`src/rtl/mem_bus_pkg.sv`:
```
`default_nettype none
// mem_bus_pkg: shared bus widths, arbiter state encoding and the core-side request record.
// Revision: 1.0
package mem_bus_pkg;

  localparam int DEF_ADDR_WIDTH = 32;
  localparam int DEF_DATA_WIDTH = 32;
  localparam int STRB_WIDTH     = DEF_DATA_WIDTH / 8;

  typedef enum logic [1:0] {
    IDLE   = 2'd0,
    BUSY_I = 2'd1,
    BUSY_D = 2'd2
  } arb_state_t;

  typedef struct packed {
    logic                      we;
    logic [DEF_ADDR_WIDTH-1:0] addr;
    logic [DEF_DATA_WIDTH-1:0] wdata;
    logic [STRB_WIDTH-1:0]     wstrb;
  } bus_req_t;

endpackage
`default_nettype wire

```
`src/rtl/mem_arbiter.sv`:
```
`default_nettype none
// mem_arbiter: shares one single-port memory between instruction fetch and load/store, with data priority, a fetch anti-starvation streak limit and an ack timeout.
// Revision: 1.0
module mem_arbiter
  import mem_bus_pkg::*;
#(
  parameter int ADDR_WIDTH     = DEF_ADDR_WIDTH,
  parameter int DATA_WIDTH     = DEF_DATA_WIDTH,
  parameter int MAX_D_STREAK   = 4,
  parameter int TIMEOUT_CYCLES = 64
) (
  input  logic                    clock,
  input  logic                    reset,
  input  logic                    if_req,
  input  logic [ADDR_WIDTH-1:0]   if_addr,
  output logic                    if_valid,
  output logic [DATA_WIDTH-1:0]   if_rdata,
  output logic                    if_err,
  input  logic                    d_req,
  input  logic                    d_we,
  input  logic [ADDR_WIDTH-1:0]   d_addr,
  input  logic [DATA_WIDTH-1:0]   d_wdata,
  input  logic [DATA_WIDTH/8-1:0] d_wstrb,
  output logic                    d_valid,
  output logic [DATA_WIDTH-1:0]   d_rdata,
  output logic                    d_err,
  output logic                    mem_req,
  output logic                    mem_we,
  output logic [ADDR_WIDTH-1:0]   mem_addr,
  output logic [DATA_WIDTH-1:0]   mem_wdata,
  output logic [DATA_WIDTH/8-1:0] mem_wstrb,
  input  logic [DATA_WIDTH-1:0]   mem_rdata,
  input  logic                    mem_ack
);

  localparam int              SW         = $clog2(MAX_D_STREAK + 1);
  localparam int              TW         = (TIMEOUT_CYCLES > 1) ? $clog2(TIMEOUT_CYCLES) : 1;
  localparam logic [SW-1:0]   STREAK_MAX = SW'(MAX_D_STREAK);
  localparam logic [TW-1:0]   T_LAST     = TW'((TIMEOUT_CYCLES > 0) ? TIMEOUT_CYCLES - 1 : 0);
  localparam bit              TIMEOUT_EN = (TIMEOUT_CYCLES > 0);

  arb_state_t    state;
  logic [SW-1:0] streak;
  logic [TW-1:0] tcnt;

  logic if_elig;
  logic d_elig;
  logic grant_i;
  logic grant_d;
  logic timed_out;

  // A request seen during its own valid cycle is the tail of the finished transfer.
  always_comb begin
    if_elig = if_req && !if_valid;
    d_elig  = d_req && !d_valid;
    grant_i = 1'b0;
    grant_d = 1'b0;
    if (state == IDLE) begin
      if (if_elig && d_elig) begin
        if (streak == STREAK_MAX) grant_i = 1'b1;
        else                      grant_d = 1'b1;
      end else begin
        grant_i = if_elig;
        grant_d = d_elig;
      end
    end
  end

  assign timed_out = TIMEOUT_EN && !mem_ack && (tcnt == T_LAST);

  always_ff @(posedge clock or negedge reset) begin
    if (!reset) begin
      state     <= IDLE;
      streak    <= '0;
      tcnt      <= '0;
      mem_req   <= 1'b0;
      mem_we    <= 1'b0;
      mem_addr  <= '0;
      mem_wdata <= '0;
      mem_wstrb <= '0;
      if_valid  <= 1'b0;
      if_rdata  <= '0;
      if_err    <= 1'b0;
      d_valid   <= 1'b0;
      d_rdata   <= '0;
      d_err     <= 1'b0;
    end else begin
      if_valid <= 1'b0;
      if_err   <= 1'b0;
      d_valid  <= 1'b0;
      d_err    <= 1'b0;
      case (state)
        IDLE: begin
          if (grant_i) begin
            state     <= BUSY_I;
            mem_req   <= 1'b1;
            mem_we    <= 1'b0;
            mem_addr  <= if_addr;
            mem_wdata <= '0;
            mem_wstrb <= '0;
            tcnt      <= '0;
          end else if (grant_d) begin
            state     <= BUSY_D;
            mem_req   <= 1'b1;
            mem_we    <= d_we;
            mem_addr  <= d_addr;
            mem_wdata <= d_wdata;
            mem_wstrb <= d_we ? d_wstrb : '0;
            tcnt      <= '0;
          end
          if (grant_i || !if_req)
            streak <= '0;
          else if (grant_d && if_elig && streak != STREAK_MAX)
            streak <= streak + SW'(1);
        end
        BUSY_I, BUSY_D: begin
          // An ack in the timeout cycle still completes normally.
          if (mem_ack || timed_out) begin
            mem_req <= 1'b0;
            state   <= IDLE;
            if (state == BUSY_I) begin
              if_valid <= 1'b1;
              if_err   <= !mem_ack;
              if_rdata <= mem_ack ? mem_rdata : '0;
            end else begin
              d_valid <= 1'b1;
              d_err   <= !mem_ack;
              d_rdata <= (mem_ack && !mem_we) ? mem_rdata : '0;
            end
          end else begin
            tcnt <= tcnt + TW'(1);
          end
        end
        default: state <= IDLE;
      endcase
    end
  end

endmodule
`default_nettype wire

```
`config.mk`:
```
export PLATFORM = asap7
export DESIGN_NAME = mem_arbiter
export DESIGN_NICKNAME = d
export VERILOG_FILES = /design/src/rtl/mem_bus_pkg.sv /design/src/rtl/mem_arbiter.sv
export SDC_FILE = /design/constraint.sdc
export NUM_CORES = 1
export LEC_CHECK = 0
export BUFFER_PORTS_ARGS = -buffer_cell BUFx2_ASAP7_75t_R
export CAP_MARGIN = 20
export CORE_ASPECT_RATIO = 1.1
export CORE_MARGIN = 1.2
export CORE_UTILIZATION = 52
export CORNER = BC
export DETAILED_ROUTE_END_ITERATION = 8
export GPL_TIMING_DRIVEN = 0
export MAX_ROUTING_LAYER = M5
export PLACE_DENSITY = 0.9
export SYNTH_ARGS = -nofsm -noshare
export SYNTH_HDL_FRONTEND = slang
export SYNTH_SLANG_ARGS = --single-unit
```
`constraint.sdc`:
```
# times in ps, capacitances in fF
create_clock -name clock -period 420 [get_ports clock]
set_input_delay 42 -clock clock [delete_from_list [all_inputs] [get_ports clock]]
set_output_delay 42 -clock clock [all_outputs]
set_load 2 [all_outputs]
```
==> flow_summary.json, run 1 <==
{
  "power.internal_w": 0.001991,
  "wl_um": 2915,
  "cpMaxStageDelayCell": "DFFASRHQNx1",
  "hold_viol": 0,
  "design_area_um2": 149.0,
  "grt_usage": 0.1616,
  "postRouteAntennaNets": 0,
  "synth_top_cell_area_share": 0.5218,
  "wl_m3_um": 1483,
  "layout_min_cycle_time_ps": 219.6,
  "grt_pass1_vias": 8751,
  "p_leak_nw": 69.69,
  "r2r_cells": 6,
  "post-cts-setup-buffers": 0,
  "p_comb_frac": 0.515,
  "clk_latency_ps": 63,
  "initial_utilization": 0.5335,
  "fin_ws_ps": 200.4,
  "clock_sinks": 149,
  "synthCells": 725,
  "final_cell_mix": "380 x BUFx2, 151 x INVx1, 149 x DFFASRHQNx1, 149 x TIEHIx1, 40 x NOR2x1",
  "critPathLaunchType": "flip-flop",
  "fp.dieH_um": 17.53,
  "dr.pass1.iters": 4,
  "die_area_um2": 283.2,
  "dp.cells": 1260,
  "routedWlPerCell_um": 2.147,
  "cp.arrival_ps": 266,
  "syn_area_um2": 108.2,
  "synth_seq_cells": 149,
  "core_area_um2": 202.9,
  "syn2layout_area_growth_pct": 37.63,
  "slew_headroom": 0.6709,
  "reg2reg_from": "if_valid$_DFF_PN0_",
  "slowest_delay_ps": 61,
  "outcome": "completed",
  "yosysUniqueCellTypes": 35,
  "grt_pass1_wl_um": 4525,
  "hold_start": "d_wstrb[0]",
  "totalNegativeSetupSlack_ps": 0,
  "dp_hpwl_um": 2192,
  "setup.worst_path.end_class": "flip-flop",
  "drt_iter0_drc": 249,
  "die_w_um": 16.16,
  "gp_congestion": 0.6578,
  "diodes": 0,
  "final_common_cell": "BUFx2",
  "p_per_area_mw_per_mm2": 21310,
  "ys_top_cells_by_area": "DFFASRHQNx1 52%, OA31x2 6.5%, INVx1 6.1%",
  "reg2reg_to": "mem_wdata[28]$_DFFE_PN0P_",
  "power.switching_w": 0.001184,
  "seq_area_frac_synth": 0.5218,
  "power_frac_seq": 0.322,
  "hold_buffers": 66,
  "cap_violations": 0,
  "clkSlewWorstSetupHoldPaths_ps": 13,
  "rows": 55,
  "ir_drop_uv": 6436,
  "synth.largest_area_cell": "DFFASRHQNx1",
  "grt_setup_unrepaired": "false",
  "r2r_setup_slack_ps": 200,
  "clockBufferDepth": 2,
  "synth-simple-area-share": 0.1766,
  "ys_warn_count": 1,
  "min_to": "mem_wstrb[0]$_DFFE_PN0P_",
  "hold_path_class": "in -> reg",
  "worstPathMaxFanout": 10,
  "cts_tree": "built",
  "post_route_cells_drive_above_1_share": 0.4728,
  "dpl_cell_area_um2": 138.6,
  "dr_wl_m4_um": 302,
  "skew_ps": 5.197,
  "hold_depth": 3,
  "drc": 0,
  "cts-buffers-inserted": 17,
  "clock_power_share": 0.163,
  "cp_cell_sequence": "INVx2, OA33x2, BUFx3, NAND2x1, BUFx2, OA211x2",
  "crit_type": "reg -> reg",
  "ctsResizeCount": 0,
  "period_share": 0.5230,
  "synth_comb_area_leader": "compound AO/OA/AOI/OAI gates",
  "setup_viol_count_final": 0,
  "cp.required_ps": 466,
  "tightest_slew_ps": 105.3,
  "synth_xor_area_frac": 0.002963,
  "pre_cts_ws_ps": 201.3,
  "cts_root_buf": "BUFx4",
  "grt_max_degree": 61,
  "maxSlewViolCount": 0,
  "grt_overflow_total": 0,
  "fin_nets": 1373,
  "io_pins": 276,
  "htree_levels": 4,
  "synth_compound_area_frac": 0.1940,
  "final_cells": 1358,
  "vias": 9238,
  "port_buffers": 275,
  "wl_m2_um": 916,
  "timing.fmax_ghz": 4.553,
  "synthAdderAreaFrac": 0,
  "synth_area_per_cell_um2": 0.1493,
  "via_per_inst": 6.803,
  "swShare": 0.3729
}
==> power by group through the flow <==
stage          clock network [W]  registers (W)  logic [W]
2_1_floorplan                  0        0.00101    0.00116
3_3_place_gp                   0        0.00103    0.00159
3_5_place_dp                   0        0.00103    0.00161
4_1_cts                 0.000516        0.00102    0.00163
5_1_grt                 0.000536        0.00103    0.00170
6_report                0.000517        0.00102    0.00164
==> worst max-delay path by stage <==
stage | cells after the start | from | endpoint
6_report | 6 | if_valid$_DFF_PN0_ | mem_wdata[28]$_DFFE_PN0P_
4_1_cts | 6 | if_valid$_DFF_PN0_ | mem_wdata[21]$_DFFE_PN0P_
3_5_place_dp | 8 | if_req | mem_wdata[21]$_DFFE_PN0P_
2_1_floorplan | 7 | state[1]$_DFFE_PN0P_ | mem_wstrb[0]$_DFFE_PN0P_
5_1_grt | 6 | if_valid$_DFF_PN0_ | mem_wdata[26]$_DFFE_PN0P_
3_3_place_gp | 1 | reset | mem_addr[23]$_DFFE_PN0P_
==> per-layer routing <==
metal	vias up	part of all wire	global-route usage
M4	203	0.10	0.03342
M6	0	0	-
M7	-	0	-
M5	0	0.073	0.05149
M1	3316	-	-
M2	4863	0.31	0.2586
M3	856	0.51	0.2637
==> state kept, by name, summed over array words and instances, names as in the netlist <==
register and count:
d_rdata 32, if_rdata 32, mem_addr 32, mem_wdata 32
tcnt 6, mem_wstrb 4, streak 3, state 2
d_err 1, d_valid 1, if_err 1, if_valid 1
mem_req 1, mem_we 1
==> synth_stat cells <==
| cell | n |
|---|---|
| AOI21x1 | 1 |
| OA22x2 | 3 |
| OAI22x1 | 1 |
| NAND2x1 | 8 |
| AO33x2 | 1 |
| AOI22x1 | 1 |
| OA31x2 | 32 |
| AOI211x1 | 1 |
| OR2x2 | 35 |
| XNOR2x2 | 1 |
| OA21x2 | 7 |
| OR3x1 | 34 |
| NAND3x1 | 1 |
| AND5x1 | 34 |
| AO32x1 | 34 |
| BUFx6f | 5 |
| NOR2x1 | 40 |
| BUFx2 | 39 |
| DFFASRHQNx1 | 149 |
| OAI21x1 | 2 |
| AO21x1 | 38 |
| OR3x2 | 2 |
| BUFx3 | 12 |
| AND2x2 | 38 |
| AND4x1 | 1 |
| AND3x1 | 8 |
| INVx2 | 1 |
| OA211x2 | 37 |
| AO22x1 | 1 |
| INVx1 | 151 |
| OA33x2 | 1 |
| OR5x1 | 1 |
| TIEHIx1 | 1 |
| OR4x1 | 3 |
| XOR2x2 | 1 |
==> per-stage QoR <==
stage          power [W]  hold slack (ps)  utilization
3_5_place_dp    0.002640            37.71       0.6833
3_3_place_gp    0.002617            37.19       0.6801
2_1_floorplan   0.002177            25.10            -
6_report        0.003175            3.210       0.7343
4_1_cts         0.003165            2.342       0.7343
5_1_grt         0.003274           0.8727       0.7343
==> cells by family (layout without fill, tap and decap cells) <==
family                 count (synthesis)  count (layout)
AO/OA/AOI/OAI                        160             160
XOR/XNOR                               2               2
buffers and inverters                208             583
flip-flops                           149             149
other                                  1             149
AND/OR/NAND/NOR                      205             205
==> layout make-up <==
class,count,area [µm²]
fillers,939,53.90
clock inverters,11,1.516
inverters,152,6.663
flip-flops and latches,149,56.48
clock buffers,21,4.024
well taps,110,3.208
plain buffers,56,4.622
repair buffers,343,25.52
multi-input cells,367,40.43
tie cells,149,6.517
==> critical path: cells and delay by family, from the launching register on <==
kind	cells	cell delay, ps
AOI/OAI and AO/OA	2	54
buffers and inverters	3	61
DFF	1	61
and+or+nand+nor	1	22
Power figures use the tool's default switching activity.
==> run 2, diff against run 1 <==
--- a/config.mk
+++ b/config.mk
@@ -9,12 +9,12 @@
 export CAP_MARGIN = 20
 export CORE_ASPECT_RATIO = 1.1
 export CORE_MARGIN = 1.2
-export CORE_UTILIZATION = 52
+export CORE_UTILIZATION = 47
 export CORNER = BC
 export DETAILED_ROUTE_END_ITERATION = 8
 export GPL_TIMING_DRIVEN = 0
 export MAX_ROUTING_LAYER = M5
-export PLACE_DENSITY = 0.9
+export PLACE_DENSITY = 0.86
 export SYNTH_ARGS = -nofsm -noshare
 export SYNTH_HDL_FRONTEND = slang
 export SYNTH_SLANG_ARGS = --single-unit
==> constraint.sdc (replaced) <==
# times in ps, capacitances in fF
create_clock -name clock -period 190 [get_ports clock]
set_input_delay 19 -clock clock [delete_from_list [all_inputs] [get_ports clock]]
set_output_delay 19 -clock clock [all_outputs]
set_load 2 [all_outputs]
==> run 2 against run 1 <==
The run now ends with setup timing unresolved. First-iteration DRC count grew 6.4%. Maximum frequency grew 10%. Final cell count grew 22%. Hold slack lost 2.6 ps. Clock power grew 140%. Sequential share of layout area shrank 5.5 points. Via count grew 21%. Routed wire length grew 33%. Register-to-register slack lost 210 ps. Critical path type unchanged.
==> flow_summary.json, run 2 (same netlist as run 1, synthesis figures left out) <==
{
  "outcome": "complete, but fails checks",
  "violations": "setup timing",
  "grt_max_degree": 57,
  "tightest_slew_ps": 196.3,
  "critPathLaunchType": "flip-flop",
  "fin_ws_ps": -9.307,
  "timing.fmax_ghz": 5.017,
  "dr_wl_m4_um": 407,
  "post_route_cells_drive_above_1_share": 0.5754,
  "grt_usage": 0.1826,
  "setup.worst_path.end_class": "flip-flop",
  "cts-buffers-inserted": 17,
  "io_pins": 276,
  "cts_root_buf": "BUFx4",
  "clock_sinks": 149,
  "grt_pass1_vias": 10330,
  "syn2layout_area_growth_pct": 60.82,
  "p_leak_nw": 88.76,
  "grt_pass1_wl_um": 5454,
  "initial_utilization": 0.4794,
  "clockBufferDepth": 2,
  "routedWlPerCell_um": 2.345,
  "gp_congestion": 0.6498,
  "slew_headroom": 0.3864,
  "clkSlewWorstSetupHoldPaths_ps": 14,
  "diodes": 0,
  "maxSlewViolCount": 0,
  "clk_latency_ps": 63,
  "layout_min_cycle_time_ps": 199.3,
  "vias": 11170,
  "die_area_um2": 309.0,
  "core_area_um2": 225.8,
  "final_cell_mix": "626 x BUFx2, 151 x INVx1, 149 x DFFASRHQNx1, 149 x TIEHIx1, 38 x AO21x1",
  "cp.required_ps": 238,
  "wl_m2_um": 1088,
  "grt_setup_unrepaired": "true",
  "port_buffers": 275,
  "fin_nets": 1663,
  "hold_viol": 0,
  "totalNegativeSetupSlack_ps": -335.9,
  "final_common_cell": "BUFx2",
  "rows": 58,
  "wl_m3_um": 2101,
  "postRouteAntennaNets": 0,
  "skew_ps": 5.292,
  "die_w_um": 16.87,
  "p_per_area_mw_per_mm2": 44300,
  "cts_tree": "built",
  "cap_violations": 0,
  "cp.arrival_ps": 248,
  "whs_ps": 0.6424,
  "wl_um": 3878,
  "period_share": 1.049,
  "fp.dieH_um": 18.32,
  "via_per_inst": 6.752,
  "dr.pass1.iters": 4,
  "htree_levels": 4,
  "hold_path_class": "in -> reg",
  "drt_iter0_drc": 265,
  "setup_viol_count_final": 66,
  "grt_overflow_total": 0,
  "worstPathMaxFanout": 10,
  "drc": 0,
  "ir_drop_uv": 15510,
  "dp_hpwl_um": 2203,
  "crit_type": "reg -> reg"
}
run 2: cell count changes in the layout (fill, tap and decap cells not counted), sizes merged:
cell	change
BUF	+293
INV	-3
CKINVDC	-1
NAND2	+1
run 2: power breakdown:
group	internal (W)	switching [W]	total, W
registers	0.00198	0.000301	0.00228
logic	0.00215	0.00206	0.00421
clock network	0.000734	0.000495	0.00123
run 2: metal layers:
metal,vias up,part of all wire,global-route usage
M1,3897,-,-
M2,5905,0.28,0.2673
M3,1106,0.54,0.3132
M4,260,0.10,0.03478
M5,0,0.072,0.06533
M6,0,0,-
M7,-,0,-
run 2: layout make-up:
class	count	area (µm²)
Buffer	55	6.226
Multi-Input combinational cell	368	40.98
Tap cell	116	3.383
Clock inverter	7	0.8602
Sequential cell	149	56.48
Fill cell	814	51.72
Clock buffer	25	4.855
Inverter	152	6.663
Tie cell	149	6.517
Timing Repair Buffer	633	48.10
run 2: final timing paths:
check                                    startpoint                         to  slack, ps  depth (start not counted)
min in group asynchronous                     reset   if_rdata[18]$_DFFE_PN0P_          2                          5
max in group asynchronous                     reset  mem_wdata[23]$_DFFE_PN0P_        107                          5
worst max-delay path              d_valid$_DFF_PN0_   mem_addr[25]$_DFFE_PN0P_         -9                          7
worst min-delay path                    if_addr[30]   mem_addr[30]$_DFFE_PN0P_        0.6                          4
worst min register to register  tcnt[5]$_DFFE_PN0P_        tcnt[5]$_DFFE_PN0P_         39                          1
worst max register to register    d_valid$_DFF_PN0_   mem_addr[25]$_DFFE_PN0P_         -9                          7
run 2: metrics by stage:
| stage | total power, W | std cells | cell area [µm²] | setup slack (ps) | util |
|---|---|---|---|---|---|
| floorplan | 0.004819 | 873 | 114.8 | -3.078 | - |
| global placement | 0.005803 | 1264 | 138.3 | -24.68 | 0.6124 |
| detailed placement | 0.005852 | 1266 | 138.9 | -23.87 | 0.6153 |
| CTS | 0.007465 | 1592 | 168.7 | -5.182 | 0.7473 |
| global route | 0.007901 | 1654 | 174.1 | -13.77 | 0.7710 |
| finish | 0.007711 | 1654 | 174.1 | -9.307 | 0.7710 |
run 2: worst max-delay path, cell delays in order (launching register included):
cell         delay (ps)
DFFASRHQNx1          51
AND4x1               19
OA31x2               25
BUFx6f               18
BUFx12f              14
BUFx6f               17
NOR2x1               11
OA31x2               23
run 2: what timing repair did:
| item | 4_1_cts | 5_1_grt |
|---|---|---|
| cloned | 4 | 1 |
| pin swaps | 12 | 9 |
| setup buffers | 25 | 2 |
| hold buffers | 266 | 59 |
| setup endpoints to repair | 133 | 87 |
| resized for setup | 60 | 16 |
| endpoints found under the hold margin | 189 | 52 |
==> run 3, diff against run 2 <==
--- a/config.mk
+++ b/config.mk
@@ -9,12 +9,12 @@
 export CAP_MARGIN = 20
 export CORE_ASPECT_RATIO = 1.1
 export CORE_MARGIN = 1.2
-export CORE_UTILIZATION = 47
+export CORE_UTILIZATION = 40
 export CORNER = BC
 export DETAILED_ROUTE_END_ITERATION = 8
 export GPL_TIMING_DRIVEN = 0
 export MAX_ROUTING_LAYER = M5
-export PLACE_DENSITY = 0.86
+export PLACE_DENSITY = 0.77
 export SYNTH_ARGS = -nofsm -noshare
 export SYNTH_HDL_FRONTEND = slang
 export SYNTH_SLANG_ARGS = --single-unit
==> run 3 against run 2 <==
The run still ends with setup timing unresolved. Hold slack better by 1.7 ps. Die area is 15% higher. Maximum frequency is 0.58% higher. Clock-buffer cell count is 2 lower. Routed wire length is 8.7% lower. Power is 2.9% lower. Final cell count is 0.67% higher. Via count is 3.2% lower. Register-to-register slack hardly changed. Critical path type unchanged. Highest routed layer unchanged.
==> flow_summary.json, run 3 (same netlist as run 1, synthesis figures left out) <==
{
  "p_leak_nw": 87.20,
  "violations": "setup timing",
  "crit_type": "reg -> reg",
  "gp_congestion": 0.6187,
  "timing.fmax_ghz": 5.047,
  "final_cell_mix": "631 x BUFx2, 151 x INVx1, 149 x DFFASRHQNx1, 149 x TIEHIx1, 40 x NOR2x1",
  "grt_pass1_wl_um": 5099,
  "critPathLaunchType": "flip-flop",
  "reg2reg_from": "d_valid$_DFF_PN0_",
  "fp.dieH_um": 19.65,
  "postRouteAntennaNets": 0,
  "setup_viol_count_final": 67,
  "dp_hpwl_um": 2216,
  "design_area_um2": 173.0,
  "cts_tree": "built",
  "clkSlewWorstSetupHoldPaths_ps": 12,
  "cts_root_buf": "BUFx4",
  "dpl_cell_area_um2": 139.2,
  "hold_path_class": "in -> reg",
  "cp.required_ps": 237,
  "layout_min_cycle_time_ps": 198.2,
  "outcome": "complete, but fails checks",
  "die_w_um": 18.08,
  "initial_utilization": 0.4078,
  "hold_viol": 0,
  "r2r_cells": 5,
  "skew_ps": 3.645,
  "drc": 0,
  "routedWlPerCell_um": 2.126,
  "htree_levels": 4,
  "rows": 63,
  "clk_latency_ps": 63,
  "wl_um": 3540,
  "cts-buffers-inserted": 17,
  "ir_drop_uv": 16620,
  "port_buffers": 275,
  "fin_nets": 1664,
  "endpoint": "mem_wdata[14]$_DFFE_PN0P_",
  "setup.worst_path.end_class": "flip-flop",
  "power.switching_w": 0.002744,
  "vias": 10810,
  "power_frac_seq": 0.300,
  "tightest_slew_ps": 141.2,
  "grt_overflow_total": 0,
  "clock_power_share": 0.159,
  "critPathTopFamily": "compound AO/OA/AOI/OAI gates",
  "io_pins": 276,
  "period_share": 1.043,
  "p_comb_frac": 0.541,
  "maxSlewViolCount": 0,
  "drt_iter0_drc": 195,
  "power.total_w": 0.007485,
  "power.internal_w": 0.004741,
  "die_area_um2": 355.4,
  "clockBufferDepth": 2,
  "fin_ws_ps": -8.150,
  "cp_num_cells": 5,
  "grt_setup_unrepaired": "true",
  "post_route_cells_drive_above_1_share": 0.5744,
  "p_per_area_mw_per_mm2": 43270,
  "final_common_cell": "BUFx2",
  "cpMaxStageDelayCell": "DFFASRHQNx1",
  "reg2reg_to": "mem_wdata[14]$_DFFE_PN0P_",
  "clock_sinks": 149,
  "slowest_delay_ps": 51,
  "worstPathMaxFanout": 8,
  "dr.pass1.iters": 4,
  "cp_cell_sequence": "AND2x2, OA33x2, NAND2x2, BUFx6f, OA211x2",
  "hold_depth": 4,
  "core_area_um2": 265.5,
  "grt_max_degree": 59,
  "cap_violations": 0,
  "syn2layout_area_growth_pct": 59.81,
  "grt_usage": 0.1460,
  "cp_num_buf_inv": 1,
  "diodes": 0,
  "startpoint": "d_valid$_DFF_PN0_",
  "grt_pass1_vias": 9919,
  "slew_headroom": 0.5588,
  "cp.arrival_ps": 246,
  "via_per_inst": 6.494,
  "swShare": 0.3666,
  "r2r_setup_slack_ps": -8
}
run 3: changes by cell type in the layout (fill, tap and decap cells not counted), moves of 2 or more:
cell	change
NOR2x2	-4
BUFx12f	-5
BUFx4f	+2
BUFx2	+5
NOR2x1	+4
INVx4	+4
run 3: per-stage QoR:
stage                 util  hold WS, ps  cells  worst slack (ps)  TNS (ps)
floorplan                -        2.097    873            -3.078    -103.8
global placement    0.5219        35.33   1274            -24.63     -3367
detailed placement  0.5244        31.60   1276            -24.26     -1865
CTS                 0.6293       -13.31   1597            -6.645    -370.5
global route        0.6516       0.6343   1665            -12.65    -694.9
finish              0.6516        2.339   1665            -8.150    -408.9
run 3: layout make-up:
| type | instances | area (µm²) |
|---|---|---|
| clock inverter | 9 | 0.7727 |
| tie | 149 | 6.517 |
| timing repair buffer | 635 | 47.66 |
| tap | 126 | 3.674 |
| fill | 1125 | 92.48 |
| sequential | 149 | 56.48 |
| inverter | 152 | 6.692 |
| buffer | 54 | 5.788 |
| multi-input combinational | 368 | 40.84 |
| clock buffer | 23 | 4.549 |
run 3: how the worst min path moves through the flow:
stage	startpoint	slack, ps	endpoint
finish	if_addr[23]	2	mem_addr[23]$_DFFE_PN0P_
global route	if_addr[23]	0.6	mem_addr[23]$_DFFE_PN0P_
CTS	if_addr[10]	-13	mem_addr[10]$_DFFE_PN0P_
detailed placement	reset	32	if_rdata[16]$_DFFE_PN0P_
global placement	if_addr[13]	35	mem_addr[13]$_DFFE_PN0P_
floorplan	reset	2	d_err$_DFF_PN0_
run 3: worst min-delay path: cells and delay by family:
| family | cells | cell delay, ps |
|---|---|---|
| AND/OR/NAND/NOR | 1 | 18 |
| AO/OA/AOI/OAI | 1 | 17 |
| buffers and inverters | 2 | 23 |
run 3: power groups by stage:
stage               combinational (W)  sequential, W  clock (W)
floorplan                     0.00258        0.00224          0
global placement              0.00354        0.00228          0
detailed placement            0.00357        0.00228          0
CTS                           0.00389        0.00224    0.00119
global route                  0.00420        0.00227    0.00123
finish                        0.00405        0.00225    0.00119
run 3: metal layers:
metal | part of all wire | vias up | wire length (µm) | GRT usage
M4 | 0.095 | 213 | 337 | 0.02887
M7 | 0 | - | 0 | -
M6 | 0 | 0 | 0 | -
M3 | 0.53 | 934 | 1863 | 0.2431
M1 | - | 3898 | - | -
M2 | 0.31 | 5768 | 1105 | 0.2280
M5 | 0.066 | 0 | 233 | 0.04557
run 3: repair_timing:
| action | 4_1_cts | 5_1_grt |
|---|---|---|
| setup endpoints to repair | 133 | 86 |
| hold buffers | 268 | 63 |
| setup buffers | 20 | 3 |
| gates cloned | 1 | 4 |
| gates resized for setup | 32 | 29 |
| pin swaps | 6 | 10 |
| hold endpoints to repair | 171 | 51 |
